<file path="src/rtl/sb_pkg.sv">
// rtl/sb_pkg.sv - shared sizes, types and helpers for the register scoreboard
//
// Purpose: register-file geometry and pending-counter width used by the
//          scoreboard, its interface and the per-register counter.
// Ports:   none (package).
package sb_pkg;

    localparam int NUM_REGS = 16;
    localparam int REG_AW   = 4;
    localparam int CNT_W    = 2;
    localparam logic [CNT_W-1:0] CNT_MAX = 2'd3;

    typedef logic [REG_AW-1:0] reg_idx_t;
    typedef logic [CNT_W-1:0]  cnt_t;

    // True when a tracked destination feeds either operand of the issuing instruction.
    function automatic logic src_match(input reg_idx_t dest, input reg_idx_t src1,
                                       input reg_idx_t src2, input logic two_src);
        return (dest == src1) || (two_src && (dest == src2));
    endfunction

endpackage

</file>
<file path="src/rtl/reg_scoreboard_if.sv">
// rtl/reg_scoreboard_if.sv - issue/write-back/status bundle of the register scoreboard
//
// Purpose: groups the ID-stage issue request, the WB-stage write notification
//          and the scoreboard status outputs.
// Ports:   master drives issue_*, forward_en, flush, wb_*; reads hazard,
//          pending_mask, busy, err. slave is the scoreboard side.
interface reg_scoreboard_if;
    import sb_pkg::*;

    logic                issue_valid;
    reg_idx_t            issue_src1;
    reg_idx_t            issue_src2;
    logic                issue_two_src;
    reg_idx_t            issue_dest;
    logic                issue_wb_en;
    logic                issue_mem_r_en;
    logic                forward_en;
    logic                flush;
    logic                wb_valid;
    reg_idx_t            wb_dest;
    logic                hazard;
    logic [NUM_REGS-1:0] pending_mask;
    logic                busy;
    logic                err;

    modport master (
        output issue_valid, issue_src1, issue_src2, issue_two_src, issue_dest,
               issue_wb_en, issue_mem_r_en, forward_en, flush, wb_valid, wb_dest,
        input  hazard, pending_mask, busy, err
    );

    modport slave (
        input  issue_valid, issue_src1, issue_src2, issue_two_src, issue_dest,
               issue_wb_en, issue_mem_r_en, forward_en, flush, wb_valid, wb_dest,
        output hazard, pending_mask, busy, err
    );

endinterface

</file>
<file path="src/rtl/reg_pending_ctr.sv">
// rtl/reg_pending_ctr.sv - saturating count of outstanding writes to one register
//
// Purpose: counts issued-but-not-retired writes to a single register.
// Ports:   clk, rst (async, active-high); inc (write issued), dec (write
//          retired); count (current value), zero (count == 0), err (one-cycle
//          pulse on increment at max or decrement at zero).
module reg_pending_ctr
    import sb_pkg::*;
(
    input  logic clk,
    input  logic rst,
    input  logic inc,
    input  logic dec,
    output cnt_t count,
    output logic zero,
    output logic err
);

    logic overflow;
    logic underflow;

    // A simultaneous inc and dec cancel, so neither can overflow nor underflow.
    assign overflow  = inc & ~dec & (count == CNT_MAX);
    assign underflow = dec & ~inc & (count == '0);

    always_ff @(posedge clk or posedge rst) begin
        if (rst) begin
            count <= '0;
        end else if (inc & ~dec & ~overflow) begin
            count <= count + 1'b1;
        end else if (dec & ~inc & ~underflow) begin
            count <= count - 1'b1;
        end
    end

    assign zero = (count == '0);
    assign err  = overflow | underflow;

endmodule

</file>
<file path="src/rtl/reg_scoreboard.sv">
// rtl/reg_scoreboard.sv - register pending-write scoreboard with hazard detection
//
// Purpose: tracks outstanding writes per register and raises a stall request
//          for RAW hazards (no forwarding) or load-use hazards (forwarding).
// Ports:   clk, rst (async, active-high); sb (slave side of reg_scoreboard_if):
//          issue_*, forward_en, flush, wb_valid, wb_dest in; hazard
//          (combinational), pending_mask, busy, err out.
module reg_scoreboard
    import sb_pkg::*;
(
    input  logic             clk,
    input  logic             rst,
    reg_scoreboard_if.slave  sb
);

    cnt_t                count_v [NUM_REGS];
    logic [NUM_REGS-1:0] zero_v;
    logic [NUM_REGS-1:0] err_v;

    logic     exe_ld_v;
    reg_idx_t exe_ld_dest;
    logic     err_q;

    logic hazard_raw;
    logic hazard_ld;
    logic hazard;
    logic accept;
    logic inc_en;
    logic ld_capture;

    // Counters are read before this cycle's updates, so a same-cycle
    // write-back still stalls for one conservative cycle.
    assign hazard_raw = (count_v[sb.issue_src1] != '0) |
                        (sb.issue_two_src & (count_v[sb.issue_src2] != '0));
    assign hazard_ld  = exe_ld_v &
                        src_match(exe_ld_dest, sb.issue_src1, sb.issue_src2, sb.issue_two_src);
    assign hazard     = sb.issue_valid & (sb.forward_en ? hazard_ld : hazard_raw);

    assign accept     = sb.issue_valid & ~hazard & ~sb.flush;
    assign inc_en     = accept & sb.issue_wb_en;
    assign ld_capture = inc_en & sb.issue_mem_r_en;

    for (genvar r = 0; r < NUM_REGS; r++) begin : g_ctr
        reg_pending_ctr u_ctr (
            .clk   (clk),
            .rst   (rst),
            .inc   (inc_en & (sb.issue_dest == REG_AW'(r))),
            .dec   (sb.wb_valid & (sb.wb_dest == REG_AW'(r))),
            .count (count_v[r]),
            .zero  (zero_v[r]),
            .err   (err_v[r])
        );
    end

    always_ff @(posedge clk or posedge rst) begin
        if (rst) begin
            exe_ld_v    <= 1'b0;
            exe_ld_dest <= '0;
            err_q       <= 1'b0;
        end else begin
            exe_ld_v    <= ld_capture;
            exe_ld_dest <= ld_capture ? sb.issue_dest : '0;
            if (|err_v) begin
                err_q <= 1'b1;
            end
        end
    end

    assign sb.hazard       = hazard;
    assign sb.pending_mask = ~zero_v;
    assign sb.busy         = ~(&zero_v);
    assign sb.err          = err_q;

endmodule

</file>
<file path="src/flat_wrapper.sv">
// flat-port wrapper written by rule: the top's interface ports become plain ports
module reg_scoreboard_flat import sb_pkg::*;
  (clk, rst, sb_issue_valid, sb_issue_src1, sb_issue_src2, sb_issue_two_src, sb_issue_dest, sb_issue_wb_en, sb_issue_mem_r_en, sb_forward_en, sb_flush, sb_wb_valid, sb_wb_dest, sb_hazard, sb_pending_mask, sb_busy, sb_err);
  reg_scoreboard_if sb_i ();
  input  logic clk;
  input  logic rst;
  input wire logic [$bits(sb_i.issue_valid)-1:0] sb_issue_valid;
  input wire logic [$bits(sb_i.issue_src1)-1:0] sb_issue_src1;
  input wire logic [$bits(sb_i.issue_src2)-1:0] sb_issue_src2;
  input wire logic [$bits(sb_i.issue_two_src)-1:0] sb_issue_two_src;
  input wire logic [$bits(sb_i.issue_dest)-1:0] sb_issue_dest;
  input wire logic [$bits(sb_i.issue_wb_en)-1:0] sb_issue_wb_en;
  input wire logic [$bits(sb_i.issue_mem_r_en)-1:0] sb_issue_mem_r_en;
  input wire logic [$bits(sb_i.forward_en)-1:0] sb_forward_en;
  input wire logic [$bits(sb_i.flush)-1:0] sb_flush;
  input wire logic [$bits(sb_i.wb_valid)-1:0] sb_wb_valid;
  input wire logic [$bits(sb_i.wb_dest)-1:0] sb_wb_dest;
  output wire logic [$bits(sb_i.hazard)-1:0] sb_hazard;
  output wire logic [$bits(sb_i.pending_mask)-1:0] sb_pending_mask;
  output wire logic [$bits(sb_i.busy)-1:0] sb_busy;
  output wire logic [$bits(sb_i.err)-1:0] sb_err;
  assign sb_i.issue_valid = sb_issue_valid;
  assign sb_i.issue_src1 = sb_issue_src1;
  assign sb_i.issue_src2 = sb_issue_src2;
  assign sb_i.issue_two_src = sb_issue_two_src;
  assign sb_i.issue_dest = sb_issue_dest;
  assign sb_i.issue_wb_en = sb_issue_wb_en;
  assign sb_i.issue_mem_r_en = sb_issue_mem_r_en;
  assign sb_i.forward_en = sb_forward_en;
  assign sb_i.flush = sb_flush;
  assign sb_i.wb_valid = sb_wb_valid;
  assign sb_i.wb_dest = sb_wb_dest;
  assign sb_hazard = sb_i.hazard;
  assign sb_pending_mask = sb_i.pending_mask;
  assign sb_busy = sb_i.busy;
  assign sb_err = sb_i.err;
  reg_scoreboard u_core (.clk(clk), .rst(rst), .sb(sb_i));
endmodule
</file>
<file path="config.mk">
export PLATFORM = ihp-sg13g2
export DESIGN_NAME = reg_scoreboard_flat
export DESIGN_NICKNAME = d
export VERILOG_FILES = /design/src/rtl/sb_pkg.sv /design/src/rtl/reg_scoreboard_if.sv /design/src/rtl/reg_pending_ctr.sv /design/src/rtl/reg_scoreboard.sv /design/src/flat_wrapper.sv
export SDC_FILE = /design/constraint.sdc
export NUM_CORES = 1
export LEC_CHECK = 0
export BUFFER_PORTS_ARGS = -buffer_cell sg13g2_buf_4
export CAP_MARGIN = 40
export CORE_MARGIN = 35
export CORE_UTILIZATION = 50
export DETAILED_ROUTE_END_ITERATION = 6
export PLACE_DENSITY_LB_ADDON = 0.05
export SKIP_CTS_REPAIR_TIMING = 1
export SLEW_MARGIN = 0
export SYNTH_ARGS = -nofsm -noshare
export SYNTH_HDL_FRONTEND = slang
export SYNTH_SLANG_ARGS = --single-unit
</file>
<file path="constraint.sdc">
create_clock -name clk -period 5.08 [get_ports clk]
set_input_delay 1.524 -clock clk [delete_from_list [all_inputs] [get_ports clk]]
set_output_delay 1.524 -clock clk [all_outputs]
set_load 0.02 [all_outputs]
</file>
======== Yosys cells after proc, flatten, opt, wreduce, memory -nomap -nowiden ========
Index checks and enable logic that the tools add are counted.
storage, ports and cells
  word-level logic and storage cells ...... 403
  input bits .............................. 25
  register bits ........................... 38
  output and inout bits ................... 19
cells by class
  bitwise operators ....................... 222
  order comparisons ....................... 2
  multiplexer cells ....................... 40
  reductions and logical operators ........ 40
  eq/ne operators ......................... 48
  add/sub/neg operators ................... 32
operator list
  operator             count
  $and 1x1->1          135
  $mux 2               36
  $not 1->1            67
  $eq 4x4->1 const B   16
  $reduce_bool 2->1    18
  $add 2x1->2 const B  16
  $eq 2x2->1 const B   16
  $eq 4x3->1 const B   8
  $logic_not 2->1      16
  $sub 2x1->2 const B  16
  $or 1x1->1           17
  $bmux 2 s4           2
  $eq 4x2->1 const B   4
  $not 16->16          1
  $reduce_and 16->1    1
  $reduce_or 16->1     1
  $ge 5x5->1 const B   2
  $not 4->5            2
  $eq 4x1->1 const B   2
  $eq 4x4->1           2
  $logic_not 4->1      2
  $mux 4               1
  $logic_and 1x1->1    1
  $logic_or 1x1->1     1
  $mux 1               1

======== Depth between registers and ports, before layout ========
Gate-level depths: netlist (run 1).
  depth after elaboration ................. 21
  gate-level depth with buffers ........... 12

======== Modules after synthesis ========
Synthesis (run 1) repeated with hierarchy kept, for this count alone.
unflattened totals
  cell total of the unflattened synthesis .. 443
  area, all modules ....................... 5596.7 um^2
modules (own cells, without submodules)
  module           cells each  sequential area each (um^2)  area an instance (um^2)  times used
  reg_pending_ctr  17          98.0                         228.6                    16
  reg_scoreboard   171         293.9                        1939.5                   1

======== Least setup slack after synthesis (run 1) ========
Ideal clock, no wire load.
  kind .................................... input -> output
  start point ............................. in sb_issue_src2[2]
  end point ............................... out sb_hazard
  path buffers ............................ 1
  setup slack ............................. 1.156 ns
  arrival ................................. 2.400 ns
  stages .................................. 7
  path through ............................ buf_2 > inv_2 > mux4_1 > a21oi_2 > nand4_1 > nand3_1 > and3_1
on the way
  cells in the longest elaborated chain, start to end .. 9
RTL lines
  what                                       line                  text
  start, declared                            flat_wrapper.sv:9     input wire logic [$bits(sb_i.issue_src2)-1:0] sb_issue_src2;
  $not 4->5 (implied by the code)            reg_scoreboard.sv:34  (sb.issue_two_src & (count_v[sb.issue_src2] != '0));
  $bmux 2 s4                                 reg_scoreboard.sv:34
  $mux 2 (implied by the code) (2 in a row)  reg_scoreboard.sv:34
  $reduce_bool 2->1                          reg_scoreboard.sv:34
  $and 1x1->1                                reg_scoreboard.sv:34
  $or 1x1->1                                 reg_scoreboard.sv:33  assign hazard_raw = (count_v[sb.issue_src1] != '0) |
  $mux 1 (*)                                 reg_scoreboard.sv:37  assign hazard = sb.issue_valid & (sb.forward_en ? hazard_ld : hazard_raw);
  $and 1x1->1 (*)                            reg_scoreboard.sv:37
  end, declared                              flat_wrapper.sv:18    output wire logic [$bits(sb_i.hazard)-1:0] sb_hazard;
Mark *: on every way between the ends. The rest lies on a longest branch, timed or not. The select of a mux whose other input is x is not followed.

======== Worst setup path after layout (run 1) ========
Ends and elaborated chain as after synthesis.

==> results of run 1 <==
-- per-layer routing --
| metal | vias to the layer above | routed length [um] | track usage [%] |
|---|---|---|---|
| Metal1 | 1726 | - | - |
| Metal2 | 1626 | 6930 | 13.9 |
| Metal3 | 138 | 6760 | 9.95 |
| Metal4 | 4 | 914 | 0.171 |
| Metal5 | - | 46 | 0 |
-- cell usage in the layout, fill, tap and decap left out, drive strengths merged, types with 5 or more instances in the layout --
cell	synthesis	layout
and3	11	11
nand3	21	21
nand2	21	21
or3	5	5
o21ai	42	42
or2	13	13
nand3b	5	5
a22oi	13	13
dfrbpq	38	38
nand4	25	25
mux2	9	9
a21o	8	8
nor2b	13	13
nor2	54	54
xor2	6	6
a21oi	39	39
and2	9	9
nor3	18	18
inv	37	39
nor4	7	7
buf	31	67
nand2b	22	22
-- worst min-delay path by stage --
stage,startpoint,end,cells past startpoint
3_5_place_dp,u_core.g_ctr[6].u_ctr.count[0],u_core.g_ctr[6].u_ctr.count[0],1
5_1_grt,u_core.g_ctr[6].u_ctr.count[0],u_core.g_ctr[6].u_ctr.count[0],1
6_report,u_core.g_ctr[6].u_ctr.count[0],u_core.g_ctr[6].u_ctr.count[0],1
2_1_floorplan,u_core.g_ctr[6].u_ctr.count[0],u_core.g_ctr[6].u_ctr.count[0],1
3_3_place_gp,u_core.g_ctr[6].u_ctr.count[0],u_core.g_ctr[6].u_ctr.count[0],1
4_1_cts,u_core.g_ctr[6].u_ctr.count[0],u_core.g_ctr[6].u_ctr.count[0],1
-- state kept, by name, summed over array words and instances, names as in the netlist --
register	flops
u_core.exe_ld_v	1
u_core.exe_ld_dest	4
u_core.g_ctr.u_ctr.count	32
u_core.sb.err	1
-- cell type report --
| class | instances | area share, % |
|---|---|---|
| Sequential cell | 38 | 28.3 |
| Timing Repair Buffer | 58 | 11.1 |
| Clock inverter | 2 | 0.166 |
| Multi-Input combinational cell | 357 | 55.3 |
| Inverter | 37 | 3.14 |
| Clock buffer | 9 | 1.99 |
-- critical path, delay by kind of cell --
kind	cells	cell delay [ps]
simple gates	3	480
buf+inv	3	270
mux	1	250
compound gates	1	60
-- cells by family (layout without fill, tap and decap cells) --
logic type,count (synthesis),after routing,share of synthesized area (%)
AO/OA/AOI/OAI,106,106,17.3
multiplexers,13,13,5.17
AND/OR/NAND/NOR,230,230,35.2
buffers and inverters,69,106,9.93
flip-flops,38,38,30.5
XOR/XNOR,8,8,1.90
-- through the flow --
step	instances	utilization [%]
after floorplan	464	-
after global placement	490	55.1
after detailed placement	490	55.1
after CTS	501	56.3
after global routing	501	56.3
final	501	56.3
-- power by group through the flow --
stage | logic (uW) | clock network (uW) | registers [uW]
floorplan | 129 | 0 | 475
global placement | 190 | 0 | 482
detailed placement | 192 | 0 | 484
CTS | 194 | 146 | 478
global route | 211 | 158 | 482
finish | 192 | 142 | 479
==> key figures, run 1 <==
Global route
  – All-Layer GR Usage: 5.91%
  – Grt ovf: 0
  – Initial antenna violation count: 0
  – Vias in the first global route: 3333
  – Largest net degree at the start of global routing: 9
  – First-pass GRT wire length: 22300 um

Clock network
  – CTS Sinks: 38
  – CTS clk-pin slew, worst paths: 40 ps
  – Clock Latency Late Sink: 230 ps
  – Clock buffer depth: 2
  – Root buf cell: buf_4
  – TritonCTS clock tree: done
  – H-tree Lvls: 3
  – CTS Buf Count: 9

Logic synthesis
  – Top-area cell type share of the netlist area: 30.5%
  – Leading register cell type out of synthesis: dfrbpq_1
  – Post-synth top area cell: dfrbpq_1
  – Gate count of the mapped netlist: 464
  – YS warnings: 1
  – Synthesized cell area: 0.00610 mm2
  – Mapped Avg Cell Area: 13.2 um2
  – Synth cell types: 38
  – Most common cell in the netlist: nor2_1
  – Commonest cells in the netlist: nor2_1 (52), o21ai_1 (42), dfrbpq_1 (38)
  – #FFs+latches synth: 38
  – Main area contributors after synthesis: dfrbpq_1 (31%), o21ai_1 (6.2%), nor2_1 (6.2%)
  – Syn nets: 489
  – Sequential area share after synthesis: 30.5%

Floorplan
  – Site Rows: 28
  – Die Wd: 180 um
  – Top Ports: 44
  – Starting Density: 52.2%
  – Height of the chip: 180 um
  – Die Area: 0.0326 mm2
  – Core Area: 0.0117 mm2
  – Tap cells: 0

Layout
  – Post-synthesis to final-layout area growth: 7.79%
  – Share of post-route cells with drive strength above 1: 13.0%
  – FF+latch area: 0.00186 mm2
  – Diodes inserted: 0
  – Final net count: 526
  – Area occupied by multi-input gates: 0.00363 mm2
  – Filler instances: 670
  – Design area: 0.00658 mm2

Power
  – Pwr Density: 124 mW/mm2
  – Pint: 597 uW
  – Switching Share: 26.4%
  – Psw: 215 uW
  – Leakage: 0.348 uW
  – Comb pwr share: 23.6%
  – Peak VDD IR: 0.00154 V
  – Sequential power share: 58.9%
  – Clock share of power: 17.4%
  – Tot Pwr: 813 uW

Route
  – Antenna Nets Post-Route: 0
  – Drt pass-1 iters: 5
  – Vias per cell: 6.97
  – Total via count in the routed design: 3494
  – DR WL/cell: 29.3 um
  – Drt drc: 0
  – Initial drt markers: 240
  – Total Routed Length: 14700 um

Place
  – Pre-CTS setup slack: 984 ps
  – IO Port Bufs: 43
  – Final HPWL DP: 12000 um
  – GPL Wtd Cong: 0.505
  – Cell Area, Placed: 0.00644 mm2

Timing
  – Post-layout minimum cycle time: 4110 ps
  – Max-fanout violation count: 0
  – Final Max Tran Viols: 0
  – Setup ws final: 967 ps
  – Crit share post-route: 81.0%
  – Final setup viols: 0
  – RSZ-0062 raised after global routing: false
  – Post-route clock skew: 4.49 ps
  – Slew HR: 84.4%
  – Fmax: 243 MHz
  – Slew @ Worst Pin: 390 ps
  – Final hold vios: 0
  – Setup TNS: 0 ps
  – Hold slack: 312 ps

Run
  – # Max-Cap Violations: 0

Setup path
  – CP Capture Type: primary output
  – Worst Setup Start Kind: input port
  – CP most frequent cell: buf_4
  – Slowest stage cell, crit path: mux4_1
  – Reg-to-Reg End: u_core.sb.err
  – CP Launch Point: sb_issue_src2[2]
  – Req. time, crit path: 3560 ps
  – Worst path max stage delay: 250 ps
  – Maximum fanout along the worst path: 6
  – Worst setup endpoint: sb_hazard
  – Worst R2R Path Depth: 10
  – FF-to-FF Start: u_core.g_ctr[15].u_ctr.count[0]
  – R2R Setup Slk: 2820 ps
  – Crit path DAT: 2590 ps
  – CP cell instances: buf_4 -> inv_2 -> mux4_1 -> a21oi_2 -> nand4_1 -> nand3_1 -> and3_1 -> buf_4
  – WS Path Type: in -> out

Run status
  – Outcome: finished, final reports clean

Worst hold path
  – Min-delay worst type: reg -> reg
Power figures use the tool's default switching activity.
==> inputs of run 2 (changes only) <==
==> constraint.sdc (replaced) <==
create_clock -name clk -period 3.85 [get_ports clk]
set_input_delay 1.155 -clock clk [delete_from_list [all_inputs] [get_ports clk]]
set_output_delay 1.155 -clock clk [all_outputs]
set_load 0.02 [all_outputs]
==> key figures, run 2 (synthesis gave the netlist of run 1 again) <==
Run status
  – Outcome: finished, final reports clean

Floorplan
  – Site Rows: 28 (unchanged)
  – Die Wd: 180 um (unchanged)
  – Top Ports: 44 (unchanged)
  – Core Area: 0.0117 mm2 (unchanged)
  – Die Area: 0.0326 mm2 (unchanged)
  – Starting Density: 52.2% (unchanged)
  – Tap cells: 0 (unchanged)
  – Height of the chip: 180 um (unchanged)

Route
  – Initial drt markers: 206 (-14%)
  – DR WL/cell: 29.4 um (+0.64%)
  – Metal2 WL: 7190 um (+3.7%)
  – Vias per cell: 6.85 (-1.7%)
  – WL Metal4: 746 um (-18%)
  – Antenna Nets Post-Route: 0 (unchanged)
  – Total Routed Length: 14800 um (+0.64%)
  – Drt drc: 0 (unchanged)
  – Routed wl Metal3: 6790 um (+0.34%)
  – Total via count in the routed design: 3433 (-1.7%)
  – Drt pass-1 iters: 4 (-1)

Timing
  – Crit share post-route: 88.5%
  – Slew @ Worst Pin: 403 ps (+13.0 ps)
  – Setup ws final: 444 ps (-523 ps)
  – Final Max Tran Viols: 0 (unchanged)
  – Slew HR: 83.9% (-0.52 points)
  – Post-route clock skew: 6.80 ps (+2.31 ps)
  – Fmax: 294 MHz
  – Hold slack: 315 ps (+3.09 ps)
  – Post-layout minimum cycle time: 3410 ps
  – RSZ-0062 raised after global routing: false
  – Setup TNS: 0 ps (unchanged)
  – Max-fanout violation count: 0 (unchanged)
  – Final setup viols: 0 (unchanged)
  – Final hold vios: 0 (unchanged)

Layout
  – Filler instances: 672 (+0.30%)
  – Largest regs: u_core.g_ctr.u_ctr.count: 32 flops, u_core.exe_ld_dest: 4 flops
  – Diodes inserted: 0 (unchanged)
  – Non-Filler Instances: 501 (unchanged)
  – Share of post-route cells with drive strength above 1: 13.2% (+0.20 points)
  – Largest register by flop count: u_core.g_ctr.u_ctr.count
  – Post-synthesis to final-layout area growth: 7.82% (about the same)
  – Most frequent cells in the layout: nor2_1 (52), buf_4 (52), o21ai_1 (42)
  – Final net count: 526 (unchanged)
  – Max reg flops: 32 (unchanged)

Clock network
  – H-tree Lvls: 3 (unchanged)
  – Root buf cell: buf_4
  – CTS Buf Count: 9 (unchanged)
  – CTS Sinks: 38 (unchanged)
  – CTS clk-pin slew, worst paths: 40 ps (about the same)
  – TritonCTS clock tree: done
  – Clock Latency Late Sink: 230 ps (about the same)
  – Clock buffer depth: 2 (unchanged)

Setup path
  – WP buf/inv: 2 (-1)
  – FF-to-FF Start: u_core.g_ctr[0].u_ctr.count[0]
  – Worst Setup Start Kind: input port
  – Crit path DAT: 2250 ps (-340 ps)
  – Req. time, crit path: 2690 ps (-870 ps)
  – Slowest stage cell, crit path: nand3_1
  – CP most frequent cell: buf_4
  – CP Launch Point: sb_issue_src1[0]
  – Maximum fanout along the worst path: 7 (+1)
  – Family with the most delay on the worst path: simple AND/OR/NAND/NOR gates
  – WS Path Type: in -> out
  – CP Capture Type: primary output
  – Worst path max stage delay: 270 ps (+20 ps)
  – CP cell instances: buf_4 -> mux2_1 -> nand2b_1 -> a221oi_1 -> nand3_1 -> and3_1 -> buf_4

Place
  – Final HPWL DP: 12100 um (+0.57%)
  – Dpl cells: 490 (unchanged)
  – GPL Wtd Cong: 0.506 (about the same)
  – Pre-CTS setup slack: 467 ps (-517 ps)
  – IO Port Bufs: 43 (unchanged)

Global route
  – Initial antenna violation count: 0 (unchanged)
  – All-Layer GR Usage: 5.96% (+0.055 points)
  – Largest net degree at the start of global routing: 9 (unchanged)
  – Grt ovf: 0 (unchanged)
  – First-pass GRT wire length: 22700 um (+1.7%)
  – Vias in the first global route: 3400 (+2.0%)

Power
  – Leakage: 0.348 uW (-0.20%)
  – Peak VDD IR: 0.00139 V (-9.8%)
  – Pwr Density: 163 mW/mm2 (+32%)
  – Tot Pwr: 1070 uW (+32%)

Worst hold path
  – Min-delay worst type: reg -> reg
  – Hold Path Origin: u_core.g_ctr[6].u_ctr.count[0]

Run
  – # Max-Cap Violations: 0 (unchanged)
run 2: cell count changes in the layout (fill, tap and decap cells not counted):
cell / change
buf_1: -1
buf_2: +1
run 2: worst reg2reg max path: cells and delay by family (launching register included):
family,cells,stage delay [ps]
mux,1,200
compound gates,3,660
buf+inv,2,260
simple gates,4,750
flops,1,210
run 2: worst paths after layout:
check                                                  end  slack [ps]  cells after the start
setup / recovery                                 sb_hazard         440                      7
hold / removal              u_core.g_ctr[6].u_ctr.count[0]         310                      1
setup reg to reg                             u_core.sb.err        1640                     10
hold reg to reg             u_core.g_ctr[6].u_ctr.count[0]         310                      1
max in group asynchronous  u_core.g_ctr[10].u_ctr.count[0]        1910                      5
min in group asynchronous   u_core.g_ctr[7].u_ctr.count[1]        1240                      2
run 2: layer usage:
layer | track usage [%] | vias up | part of all wire, %
Metal1 | - | 1733 | -
Metal2 | 14.2 | 1599 | 49
Metal3 | 9.95 | 99 | 46
Metal4 | 0.132 | 2 | 5.1
Metal5 | 0 | - | 0.20
run 2: power by group:
part / internal (uW) / total, uW / switching [uW]
Sequential: 593 / 633 / 40.0
Combinational: 108 / 253 / 145
Clock: 87.3 / 185 / 97.4
run 2: final cells by class:
type | count | area [um2] | area share, %
multi-input combinational | 357 | 3630 | 55.2
sequential | 38 | 1860 | 28.3
timing repair buffer | 58 | 735 | 11.2
inverter | 37 | 207 | 3.14
clock buffer | 9 | 131 | 1.99
clock inverter | 2 | 10.9 | 0.165
run 2: metrics by stage:
stage               utilization [%]  instance area [um2]
finish                         56.3                 6580
global route                   56.3                 6580
CTS                            56.3                 6580
detailed placement             55.1                 6440
global placement               55.1                 6440
floorplan                         -                 6100
==> inputs of run 3 (changes only) <==
--- a/config.mk
+++ b/config.mk
@@ -15,4 +15,5 @@
 export SLEW_MARGIN = 0
 export SYNTH_ARGS = -nofsm -noshare
 export SYNTH_HDL_FRONTEND = slang
+export SYNTH_HIERARCHICAL = 1
 export SYNTH_SLANG_ARGS = --single-unit
==> key figures, run 3 <==
Place
  – Final HPWL DP: 10500 um (-13%)
  – Pre-CTS setup slack: 297 ps (-170 ps)
  – IO Port Bufs: 43 (unchanged)
  – GPL Wtd Cong: 0.482 (-4.6%)

Worst hold path
  – Hold Path Origin: u_core/g_ctr[2].u_ctr/count[0]
  – Min-delay worst type: reg -> reg

Layout
  – Filler instances: 652 (-3.0%)
  – Post-synthesis to final-layout area growth: 13.5%
  – Share of post-route cells with drive strength above 1: 14.2% (+1.0 points)
  – Most frequent cells in the layout: inv_1 (74), buf_4 (52), nor2_1 (47)
  – Max reg flops: 32 (unchanged)
  – Largest regs: u_core/g_ctr.u_ctr/count: 32 flops, u_core/exe_ld_dest: 4 flops
  – Diodes inserted: 0 (unchanged)
  – Final Util: 58.9% (+2.6 points)
  – Largest register by flop count: u_core/g_ctr.u_ctr/count
  – Leading cell type in the layout, fill and taps excluded: inv_1
  – Final net count: 526 (unchanged)

Logic synthesis
  – Fraction of the mapped netlist area in compound gates: 16.4% (-0.94 points)
  – Commonest cells in the netlist: inv_1 (72), nor2_1 (47), or2_1 (40)
  – Main area contributors after synthesis: dfrbpq_1 (33%), inv_1 (7.0%), or2_1 (6.5%)
  – Top-area cell type share of the netlist area: 33.3% (+2.8 points)
  – Simple-Gate Fraction of Synth Area: 36.7% (+1.5 points)
  – #FFs+latches synth: 38 (unchanged)
  – Post-synth top area cell: dfrbpq_1
  – Synthesized cell area: 0.00560 mm2 (-8.3%)
  – Mapped Avg Cell Area: 12.6 um2 (-3.9%)
  – Gate count of the mapped netlist: 443 (-4.5%)
  – YS warnings: 20 (+19)
  – Xor and xnor area share after synthesis: 2.07% (+0.17 points)
  – Leading register cell type out of synthesis: dfrbpq_1
  – Most common cell in the netlist: inv_1
  – Combinational family with the most area after synthesis: simple AND/OR/NAND/NOR gates
  – Syn nets: 468 (-4.3%)
  – Sequential area share after synthesis: 33.3% (+2.8 points)
  – Mux share of post-synthesis cell area: 3.05% (-2.1 points)
  – Synth cell types: 32 (-16%)

Global route
  – Vias in the first global route: 2965 (-13%)
  – First-pass GRT wire length: 19000 um (-16%)
  – Largest net degree at the start of global routing: 9 (unchanged)
  – Grt ovf: 0 (unchanged)
  – Initial antenna violation count: 0 (unchanged)
  – All-Layer GR Usage: 5.37% (-0.60 points)

Route
  – Initial drt markers: 199 (-3.4%)
  – Drt drc: 0 (unchanged)
  – Vias per cell: 6.20 (-9.5%)
  – Drt pass-1 iters: 4 (unchanged)
  – DR WL/cell: 24.8 um (-16%)
  – Antenna Nets Post-Route: 0 (unchanged)
  – Total via count in the routed design: 3106 (-9.5%)
  – Total Routed Length: 12400 um (-16%)

Clock network
  – CTS Sinks: 38 (unchanged)
  – Root buf cell: buf_4
  – CTS Buf Count: 9 (unchanged)
  – CTS clk-pin slew, worst paths: 50 ps (about the same)
  – Clock buffer depth: 2 (unchanged)
  – Clock Latency Late Sink: 240 ps (about the same)
  – H-tree Lvls: 3 (unchanged)
  – TritonCTS clock tree: done

Timing
  – Setup ws final: 454 ps (+10.0 ps)
  – Crit share post-route: 88.2% (-0.26 points)
  – Setup TNS: 0 ps (unchanged)
  – Fmax: 294 MHz (+0.30%)
  – RSZ-0062 raised after global routing: false
  – Max-fanout violation count: 0 (unchanged)
  – Final hold vios: 0 (unchanged)
  – Slew HR: 84.5% (+0.56 points)
  – Final Max Tran Viols: 0 (unchanged)
  – Final setup viols: 0 (unchanged)
  – Hold slack: 329 ps (+14.7 ps)
  – Post-route clock skew: 14.5 ps (+7.70 ps)
  – Post-layout minimum cycle time: 3400 ps (-10.0 ps)
  – Slew @ Worst Pin: 389 ps (-14.0 ps)

Run
  – # Max-Cap Violations: 0 (unchanged)

Floorplan
  – Starting Density: 51.9% (-0.28 points)
  – Height of the chip: 176 um (-2.6%)
  – Core Area: 0.0108 mm2 (-7.8%)
  – Site Rows: 27 (-3.6%)
  – Die Area: 0.0309 mm2 (-5.1%)
  – Die Wd: 176 um (-2.6%)
  – Tap cells: 0 (unchanged)
  – Top Ports: 44 (unchanged)

Power
  – Leakage: 0.297 uW (-15%)
  – Pwr Density: 162 mW/mm2 (-0.70%)
  – Peak VDD IR: 0.00130 V (-6.2%)

Setup path
  – CP Launch Point: sb_issue_src1[0]
  – Worst Setup Start Kind: input port
  – Req. time, crit path: 2690 ps (about the same)
  – Crit path DAT: 2240 ps (about the same)
  – WS Path Type: in -> out
  – Maximum fanout along the worst path: 5 (-2)
  – CP Capture Type: primary output
  – FF-to-FF Start: u_core/g_ctr[4].u_ctr/count[1]

Run status
  – Outcome: finished, final reports clean
==> run 3: worst max-delay path, cell delays in order <==
cell and delay [ps]:
buf_4 90, buf_1 130, nor2b_1 130, a221oi_1 100
a221oi_1 170, and3_1 150, a22oi_1 110, and2_1 110
buf_4 90
==> run 3: per-stage QoR <==
stage,instance area [um2],std cells,power [uW]
after floorplan,5600,443,750
after global placement,6210,490,855
after detailed placement,6210,490,858
after CTS,6350,501,1040
after global routing,6350,501,1080
final,6350,501,1030
==> run 3: routing by layer <==
metal	part of all wire, %	wire length [um]	global-route usage, %	vias up
Metal1	-	-	-	1638
Metal2	52	6400	13.5	1386
Metal3	44	5490	8.47	82
Metal4	4.2	518	0	0
Metal5	0	0	0	-
==> run 3: final cells by class <==
type	count	area (um2)	area share [%]
inverter	73	399	6.29
sequential	38	1860	29.3
clock buffer	9	131	2.06
multi-input combinational	327	3260	51.3
clock inverter	2	10.9	0.171
timing repair buffer	52	689	10.9
==> run 3: path summary, 6_finish.rpt <==
kind,endpoint,slack (ps),cells after the start
max,sb_hazard,450,9
min,u_core/g_ctr[2].u_ctr/count[1],330,2
max reg2reg,u_core/sb.err,1320,13
min reg2reg,u_core/g_ctr[2].u_ctr/count[1],330,2
max in group asynchronous,u_core/exe_ld_dest[0],2170,4
min in group asynchronous,u_core/g_ctr[15].u_ctr/count[0],1160,2
==> run 3: kinds of logic after synthesis <==
kind of cell | after synthesis
compound gates | 94
xor+xnor | 8
buf+inv | 78
flops | 38
mux | 5
simple gates | 220
==> run 3: report_power, final <==
part	internal, uW	switching, uW
registers	577	28.1
logic	110	132
clock network	87.2	92.4
total	774	253
